[config.mk]
export PLATFORM = asap7
export DESIGN_NAME = async_fifo
export DESIGN_NICKNAME = d
export VERILOG_FILES = /design/src/rtl/async_fifo.sv
export SDC_FILE = /design/constraint.sdc
export NUM_CORES = 1
export LEC_CHECK = 0
export BUFFER_PORTS_ARGS = -buffer_cell BUFx4_ASAP7_75t_R
export CAP_MARGIN = 0
export CORE_MARGIN = 1
export CORE_UTILIZATION = 62
export CORNER = BC
export DETAILED_ROUTE_END_ITERATION = 16
export PLACE_DENSITY = 0.82
export SLEW_MARGIN = 20
export SYNTH_ARGS = -nofsm -noshare
export SYNTH_HDL_FRONTEND = slang
export SYNTH_SLANG_ARGS = --single-unit
[constraint.sdc]
# times in ps, capacitances in fF
create_clock -name wclk -period 280 [get_ports wclk]
set_clock_uncertainty 15 [all_clocks]
set_input_delay 56 -clock wclk [delete_from_list [all_inputs] [get_ports wclk]]
set_output_delay 56 -clock wclk [all_outputs]
set_load 1 [all_outputs]
[src/rtl/async_fifo.sv]
// Elastic FIFO buffer with first-word-fall-through read data and registered full/empty flags.
// Both ports share wclk; pointers carry an extra wrap bit to tell full from empty.
module async_fifo #(
   parameter int DSIZE = 8,
   parameter int ASIZE = 4
) (
   input  logic             wclk,
   input  logic             wrst_n,
   input  logic             winc,
   input  logic [DSIZE-1:0] wdata,
   input  logic             rinc,
   output logic [DSIZE-1:0] rdata,
   output logic             wfull,
   output logic             rempty
);

   localparam int DEPTH = 1 << ASIZE;

   logic [DSIZE-1:0] mem [DEPTH];
   logic [ASIZE:0]   wptr;
   logic [ASIZE:0]   rptr;
   logic [ASIZE:0]   wptr_nxt;
   logic [ASIZE:0]   rptr_nxt;
   logic             wr_en;
   logic             rd_en;

   assign wr_en    = winc & ~wfull;
   assign rd_en    = rinc & ~rempty;
   assign wptr_nxt = wptr + {{ASIZE{1'b0}}, wr_en};
   assign rptr_nxt = rptr + {{ASIZE{1'b0}}, rd_en};

   // Storage is deliberately left out of reset.
   always_ff @(posedge wclk) begin
      if (wr_en) begin
         mem[wptr[ASIZE-1:0]] <= wdata;
      end
   end

   // Flags come from the post-edge pointers so they track the edge with no extra lag.
   always_ff @(posedge wclk or negedge wrst_n) begin
      if (!wrst_n) begin
         wptr   <= '0;
         rptr   <= '0;
         rempty <= 1'b1;
         wfull  <= 1'b0;
      end else begin
         wptr   <= wptr_nxt;
         rptr   <= rptr_nxt;
         rempty <= (rptr_nxt == wptr_nxt);
         wfull  <= (wptr_nxt[ASIZE] != rptr_nxt[ASIZE]) &&
                   (wptr_nxt[ASIZE-1:0] == rptr_nxt[ASIZE-1:0]);
      end
   end

   assign rdata = mem[rptr[ASIZE-1:0]];

endmodule

==> results.cfg, run 1 <==
[outcome]
status = finished with violations
violations = negative setup slack

[critical_path]
worst_setup_path_end_kind = output pin
critPathLaunchType = register
worstPathMaxFanout = 7
crit_type = reg -> out
cp_data_arrival_time_ps = 261
crit_required_ps = 209

[route]
wl_m2_um = 717
vias = 6697
routed_via_density = 7.64
firstDrtPassIters = 5
drcViolationCount = 0
drt_iter0_drc = 201
wire_per_inst_um = 2.33
drtAntennaViolNets = 0
wl_m4_um = 234
drt-total-wl_um = 2040
wl_m3_um = 1060

[logic_synthesis]
postSynthCellCount = 741
yosys_warnings = 1
synth_seq_cells = 140
postSynthAreaPerCell_um2 = 0.129
synth_cell_types = 29
yosysSeqAreaShare_pct = 43.7
syn_area_um2 = 95.9

[floorplanning]
start_util_pct = 63.8
core-area_um2 = 150
rows = 45
num_io_pins = 22
die_area_um2 = 208
die_w_um = 14.4
dieHeight_um = 14.4

[sta]
fin_hold_ws_ps = 6.71
setup_viol = 8
period_needed_ps = 332
worst_slack_ps = -51.7
fmax_mhz = 3010
rsz0062_at_grt = yes
finalSetupTns_ps = -388
finalCritPeriodShare_pct = 118
relSlewSlack_pct = 65.0
finalHoldViolCount = 0
drv_slew = 0
tightest_slew_ps = 112

[cts]
path_clk_slew_ps = 13
cts_tree = built
clk_path_buf_depth = 2
clk_latency_ps = 63
cts_root_buffer = BUFx4
cts_buffers = 17
cts_num_sinks = 140
htreeDepth = 4

[place]
globalplace.congestion = 0.560
hpwl_um = 1310
portBuffers = 21
post_dp_cell_area_um2 = 98.8
place_ws_ps = 9.87

[power_and_ir_drop]
combPwrFrac_pct = 47.3
p_seq_share_pct = 34.8
p_sw_share_pct = 32.1
vdd_ir_drop_max_mv = 9.55
total_power_mw = 5.08
power.internal_mw = 3.45
leakage_nw = 66.2
switching_power_mw = 1.63
powerDensity_nw_per_um2 = 47000
p_clk_share_pct = 17.9

[finish]
diodes = 0
design_area_um2 = 108
synthToLayoutAreaGrowth_pct = 12.7
layout-drive-gt1-share_pct = 34.1
nets = 785

[hold_path]
hp-class = in -> reg

[run]
cap_violations = 0

[grt]
grtUsageTotal_pct = 11.9
grt_max_degree = 31
grt_first_pass_wirelength_um = 3090
grt_pass1_vias = 5888
gr-total-overflow = 0
[synthesized netlist by cell type, drive strengths merged]
cell,number,area share (%)
INV,74,3.4
XNOR2,11,1.9
DFFASRHQN,12,4.7
TIEHI,1,0.046
DFFHQN,128,39
AND3,4,0.36
NAND2,123,11
OA21,74,7.9
NOR2,57,5.2
OAI21,2,0.24
AND4,3,0.32
NOR3,1,0.17
AO21,86,7.8
AND2,12,1.2
OR3,3,0.27
OA33,8,1.2
OR4,10,1.1
OA211,64,7.8
AND5,2,0.24
XOR2,3,0.52
BUF,57,4.7
OR5,3,0.36
OR2,3,0.27
[worst max-delay path, cell delays in order, from the launching register on]
cell,delay (ps)
DFFASRHQNx1,49
BUFx6f,21
BUFx12f,16
NAND2x1,7
OA211x2,27
OA33x2,30
OA211x2,29
BUFx6f,13
[logic make-up (layout without fill, tap and decap cells)]
family	Yosys count	count (layout)	share of synthesized area (%)
flops	140	140	43.7
simple gates	221	221	20.8
buf+inv	131	165	8.11
compound gates	234	234	25.0
xor+xnor	14	14	2.37
other cells	1	12	0.0456
[routing by layer]
layer  vias to the layer above  part of all wire [%]  GRT usage (%)
M3                         489                    52           25.2
M5                           0                   1.6           2.44
M4                          43                    11           3.60
M7                           -                     0              0
M1                        2521                     -              -
M6                           0                     0              0
M2                        3644                    35           26.4
[metrics by stage]
stage / utilization (%) / cells
final: 71.9 / 876
after global routing: 71.9 / 876
after CTS: 71.9 / 875
after detailed placement: 65.8 / 827
after global placement: 65.8 / 827
after floorplan: - / 752
[repair_timing]
item                                    CTS  global route
resized for setup                        40             0
setup buffers                             7             0
endpoints found under the setup margin    8             8
hold buffers                              2             0
cloned                                    7             1
hold endpoints to repair                 12             0
pin swaps                                19             4
[sequential cells by signal, summed over array words and instances, names as in the netlist]
signal,flops
wfull,1
wptr,5
mem,128
rempty,1
rptr,5
[power by group through the flow]
stage | sequential (mW) | clock, mW | combinational, mW
2_1_floorplan | 1.73 | 0 | 1.91
5_1_grt | 1.79 | 0.933 | 2.48
3_3_place_gp | 1.78 | 0 | 2.15
4_1_cts | 1.77 | 0.909 | 2.37
3_5_place_dp | 1.78 | 0 | 2.17
6_report | 1.77 | 0.910 | 2.40
[layout by cell type (no fill, tap or decap), types with 4 or more instances in the layout]
master	count
BUFx4f	7
OR4x1	10
BUFx6f	12
AND3x1	4
BUFx2	4
BUFx10	17
OA33x2	8
OA21x2	74
XNOR2x2	10
DFFASRHQNx1	12
INVx1	73
AND2x2	10
TIEHIx1	12
BUFx4	17
BUFx3	18
OA211x2	64
BUFx12f	5
BUFx12	4
NAND2x1	120
DFFHQNx1	128
NOR2x1	57
AO21x1	86
[final timing paths]
path / start / endpoint / slack [ps] / cells past startpoint
worst min-delay path: wdata[5] / mem[1][5] / 7 / 2
worst max-delay path: rptr[1] / rdata[2] / -52 / 7
max in group asynchronous: wrst_n / rempty / 215 / 3
min in group asynchronous: wrst_n / wfull / 10 / 3
worst min register to register: mem[8][0] / mem[8][0] / 30 / 2
worst max register to register: wptr[1] / mem[2][4] / 47 / 6
[layout make-up]
cell class / count / area (um2)
Multi-Input combinational cell: 469 / 46.2
Fill cell: 696 / 42.2
Sequential cell: 140 / 41.9
Timing Repair Buffer: 59 / 7.32
Clock buffer: 28 / 5.88
Inverter: 74 / 3.25
Tap cell: 90 / 2.62
Tie cell: 12 / 0.525
Clock inverter: 4 / 0.350
(Power assumes the default switching activity.)
==> run 2, diff against run 1 <==
- CORE_UTILIZATION: 62 -> 50
- PLACE_DENSITY: 0.82 -> 0.69
==> run 2 against run 1 <==
Net effect:
- the run still ends with negative setup slack unresolved
- combinational power is 5% lower
- clock-buffer cell count is 3 lower
- critical path depth stayed put
- sequential share of layout area is 0.74 points higher
- final cell count is 0.11% higher
- core utilization is 15 points lower
- first-iteration DRC count is 5.0% lower
- sequential power hardly changed
- power is 4.2% lower
- critical path type unchanged
- critical endpoint is now rdata[6]
- largest cell class unchanged
- largest power group unchanged
==> results.cfg, run 2 (synthesis results as in run 1) <==
[sta]
finalHoldViolCount = 0
finalCritPeriodShare_pct = 119
tightest_slew_ps = 113
rsz0062_at_grt = yes
fmax_mhz = 3010
period_needed_ps = 332
worst_slack_ps = -52.2
drv_slew = 0
relSlewSlack_pct = 64.6
setup_viol = 8

[cts]
clk_latency_ps = 62
cts_root_buffer = BUFx4
path_clk_slew_ps = 12
clk_path_buf_depth = 2
cts_tree = built
cts_num_sinks = 140
cts_buffers = 17
htreeDepth = 4

[place]
hpwl_um = 1360
post_dp_cell_area_um2 = 99.4
globalplace.congestion = 0.571
place_ws_ps = 6.91
dp_cells = 839
portBuffers = 21

[finish]
layout_commonest_cell = DFFHQNx1
stdcell_count = 877
synthToLayoutAreaGrowth_pct = 10.6
design_area_um2 = 106
layout-drive-gt1-share_pct = 33.3
mostFrequentLayoutCells = DFFHQNx1, NAND2x1, AO21x1
nets = 777
num-fill-cells = 978
largest_reg_flops = 128
diodes = 0
seqCellArea_um2 = 41.9
multi_input_area_um2 = 46.2

[critical_path]
worst_setup_path_end_kind = output pin
crit_chain = BUFx6f, BUFx6f, NAND2x1, OA211x2, OA33x2, OA211x2, BUFx4
crit_type = reg -> out
critPathLaunchType = register
critPathBufInv = 3
path_delay_family = compound AO/OA/AOI/OAI gates
crit_path_max_incr_delay_ps = 48
cp_slowest_cell = DFFASRHQNx1
crit_required_ps = 209
cp_data_arrival_time_ps = 261
worstPathMaxFanout = 10

[outcome]
violations = negative setup slack
status = finished with violations

[route]
routed_via_density = 7.45
drt-total-wl_um = 2030
drcViolationCount = 0
vias = 6530
drtAntennaViolNets = 0
wire_per_inst_um = 2.32
drt_iter0_drc = 191
firstDrtPassIters = 4

[floorplanning]
start_util_pct = 51.6
rows = 50
num_io_pins = 22
die_w_um = 15.8
core-area_um2 = 186
die_area_um2 = 251
dieHeight_um = 15.8

[grt]
gr-total-overflow = 0
grtUsageTotal_pct = 10.1
grt_max_degree = 22
grt_first_pass_wirelength_um = 3130
grt_pass1_vias = 5758

[run]
cap_violations = 0

[power_and_ir_drop]
powerDensity_nw_per_um2 = 45900
total_power_mw = 4.87
vdd_ir_drop_max_mv = 8.57
leakage_nw = 63.8

[hold_path]
hp-class = in -> reg
run 2: cell count changes in the layout (fill, tap and decap cells not counted), sizes merged:
cell	previous run	this run
BUF	87	76
INV	78	80
run 2: timing repair:
item                                    4_1_cts  5_1_grt
hold endpoints to repair                     12        0
setup buffers                                 2        0
cloned                                        3        0
hold buffers                                  2        0
endpoints found under the setup margin        8        8
gates resized for setup                      10        2
pin swaps                                     0        0
run 2: power by group:
part | switching, mW | total (mW) | internal, mW
Clock | 0.314 | 0.833 | 0.519
Combinational | 0.971 | 2.27 | 1.30
Sequential | 0.302 | 1.76 | 1.46
Total | 1.59 | 4.87 | 3.28
run 2: final cells by class:
cell class              count  area share (%)
multi-input cells         469            43.6
flip-flops and latches    140            39.5
repair buffers             51            5.32
clock buffers              25            4.80
inverters                  74            3.09
well taps                 100            2.75
clock inverters             6           0.495
tie cells                  12           0.495
run 2: metrics by stage:
stage | hold WS (ps) | util [%] | setup TNS [ps]
after floorplan | 15.2 | - | 0
after global placement | 29.8 | 53.5 | 0
after detailed placement | 29.8 | 53.5 | 0
after CTS | 9.64 | 57.0 | -403
after global routing | 8.83 | 57.0 | -464
final | 9.07 | 57.0 | -412
run 2: final timing paths:
| kind | start | endpoint | slack [ps] | cells after the start |
|---|---|---|---|---|
| worst max-delay path | rptr[1] | rdata[6] | -52 | 7 |
| worst min-delay path | wdata[0] | mem[5][0] | 9 | 2 |
| worst max register to register | rptr[1] | rempty | 43 | 6 |
| worst min register to register | mem[11][1] | mem[11][1] | 31 | 2 |
| max in group asynchronous | wrst_n | rempty | 213 | 3 |
| min in group asynchronous | wrst_n | rptr[4] | 10 | 3 |
run 2: worst register-to-register path, stage delays in order (launching register included):
cell         delay, ps
DFFASRHQNx1         48
BUFx6f              21
BUFx3               21
OR5x1               35
XOR2x2              32
XNOR2x1             18
AND5x1              32
run 2: layer usage:
layer  routed length, um  global-route usage (%)
M7                     0                       0
M6                     0                       0
M5                    30                    1.85
M4                   198                    2.64
M3                  1020                    20.8
M2                   781                    23.5
==> run 3, diff against run 2 <==
- ABC_AREA: not set -> 1
==> run 3 against run 2 <==
Net effect:
- the run still ends with negative setup slack unresolved
- area after synthesis is 0.73% lower
- first-iteration DRC count fell by 35%
- clock-buffer cell count rose by 4
- synthesized cell count is 2.8% lower
- die area down 0.64%
- clock power shrank 4.7%
- design area is 0.89% higher
- critical endpoint unchanged
- largest power group unchanged
==> results.cfg, run 3 <==
[finish]
num-fill-cells = 925
layout-drive-gt1-share_pct = 30.5
synthToLayoutAreaGrowth_pct = 12.4
multi_input_area_um2 = 48.6
layout_commonest_cell = AO21x1
largest_reg_flops = 128
mostFrequentLayoutCells = AO21x1, NAND2x1, DFFHQNx1
seqCellArea_um2 = 41.9
nets = 772
diodes = 0
finish.utilization_pct = 57.6
design_area_um2 = 107

[route]
drtAntennaViolNets = 0
drcViolationCount = 0
firstDrtPassIters = 3
wire_per_inst_um = 2.15
vias = 6434
drt_iter0_drc = 125
drt-total-wl_um = 1880
routed_via_density = 7.37

[place]
place_ws_ps = 19.4
portBuffers = 21
post_dp_cell_area_um2 = 99.5
globalplace.congestion = 0.558
hpwl_um = 1180

[power_and_ir_drop]
combPwrFrac_pct = 48.1
vdd_ir_drop_max_mv = 10.2
p_clk_share_pct = 16.8
p_seq_share_pct = 35.1
power.internal_mw = 3.18
switching_power_mw = 1.56
p_sw_share_pct = 32.9
leakage_nw = 64.4
total_power_mw = 4.74
powerDensity_nw_per_um2 = 44300

[sta]
setup_viol = 8
fmax_mhz = 3100
drv_slew = 0
finalCritPeriodShare_pct = 115
relSlewSlack_pct = 65.2
finalHoldViolCount = 0
worst_slack_ps = -42.5
rsz0062_at_grt = yes
tightest_slew_ps = 111
fin_hold_ws_ps = 6.29
period_needed_ps = 323

[critical_path]
crit_path_max_incr_delay_ps = 53
worst_setup_path_end_kind = output pin
critPathBufInv = 4
cp_slowest_cell = DFFASRHQNx1
cp_data_arrival_time_ps = 252
critPathLaunchType = register
worstPathMaxFanout = 10
crit_chain = INVx3, BUFx12f, BUFx6f, AO21x1, AO21x1, AO21x1, NAND2x1, BUFx4
crit_required_ps = 209
worst_path_most_repeated_cell = AO21x1
crit_type = reg -> out
path_delay_family = buffers and inverters

[grt]
grtUsageTotal_pct = 9.26
grt_pass1_vias = 5790
gr-total-overflow = 0
grt_first_pass_wirelength_um = 2920
grt_max_degree = 40

[cts]
cts_buffers = 17
clk_latency_ps = 61
path_clk_slew_ps = 11
htreeDepth = 4
cts_tree = built
cts_root_buffer = BUFx4
clk_path_buf_depth = 2
cts_num_sinks = 140

[logic_synthesis]
syn_area_um2 = 95.2
yosys_warnings = 1
synth_top_cell_by_area = DFFHQNx1
async_flop_share_pct = 8.57
synth_seq_cells = 140
ys.flop_type = DFFHQNx1
synth_top_area_share_pct = 39.2
synth_cell_types = 25
yosysMostFrequentCell = AO21x1
postSynthAreaPerCell_um2 = 0.132
postSynthCellCount = 720
netlist_top_cells_count = AO21x1, NAND2x1, DFFHQNx1, OA21x2, BUFx2
synthTopCellsByArea = DFFHQNx1, AO21x1, NAND2x1
yosysSeqAreaShare_pct = 44.0

[floorplanning]
num_io_pins = 22
rows = 50
core-area_um2 = 186
die_w_um = 15.8
start_util_pct = 51.2
die_area_um2 = 250
dieHeight_um = 15.8

[hold_path]
hp-class = in -> reg

[outcome]
violations = negative setup slack
status = finished with violations

[run]
cap_violations = 0
## run 3: cells by family (layout without fill, tap and decap cells)
| kind of cell | count (synthesis) | count (layout) | share of synthesized area [%] |
|---|---|---|---|
| DFF | 140 | 140 | 44.0 |
| and+or+nand+nor | 190 | 190 | 18.4 |
| xor gates and xnor gates | 10 | 10 | 1.70 |
| buffers and inverters | 65 | 107 | 4.87 |
| other | 1 | 12 | 0.0460 |
| AOI/OAI and AO/OA | 314 | 314 | 31.0 |
## run 3: metrics by stage
| step | cells | setup TNS, ps |
|---|---|---|
| 2_1_floorplan | 731 | 0 |
| 3_3_place_gp | 828 | 0 |
| 3_5_place_dp | 828 | 0 |
| 4_1_cts | 864 | -315 |
| 5_1_grt | 873 | -402 |
| 6_report | 873 | -325 |
## run 3: power by group through the flow
stage	Sequential (mW)	Clock [mW]	Combinational, mW
after floorplan	1.66	0	1.89
after global placement	1.68	0	2.13
after detailed placement	1.69	0	2.15
after CTS	1.66	0.798	2.20
after global routing	1.68	0.824	2.38
final	1.66	0.794	2.28
## run 3: path summary, 6_finish.rpt
check | startpoint | cells after the start | end | slack, ps
max | rptr[0] | 8 | rdata[6] | -43
min | wdata[0] | 2 | mem[2][0] | 6
max reg2reg | rptr[0] | 8 | rempty | 45
min reg2reg | mem[12][4] | 2 | mem[12][4] | 30
max in group asynchronous | wrst_n | 3 | rempty | 207
min in group asynchronous | wrst_n | 3 | wptr[0] | 11
## run 3: per-layer routing
metal | global-route usage, % | part of all wire [%] | routed length [um]
M2 | 22.6 | 41 | 762
M3 | 18.2 | 49 | 918
M4 | 2.04 | 8.9 | 168
M5 | 2.36 | 1.6 | 30
M6 | 0 | 0 | 0
M7 | 0 | 0 | 0
## run 3: area by class of cell
| class | instances | area share (%) |
|---|---|---|
| Tap cell | 100 | 2.73 |
| Inverter | 16 | 0.804 |
| Tie cell | 12 | 0.491 |
| Multi-Input combinational cell | 514 | 45.5 |
| Clock buffer | 29 | 4.81 |
| Sequential cell | 140 | 39.1 |
| Timing Repair Buffer | 59 | 6.36 |
| Clock inverter | 3 | 0.204 |
## run 3: what timing repair did
item	CTS	global route
setup buffers	0	5
resized for setup	11	13
pin swaps	4	22
endpoints found under the hold margin	12	0
endpoints found under the setup margin	8	8
cloned	2	4
hold buffers	2	0
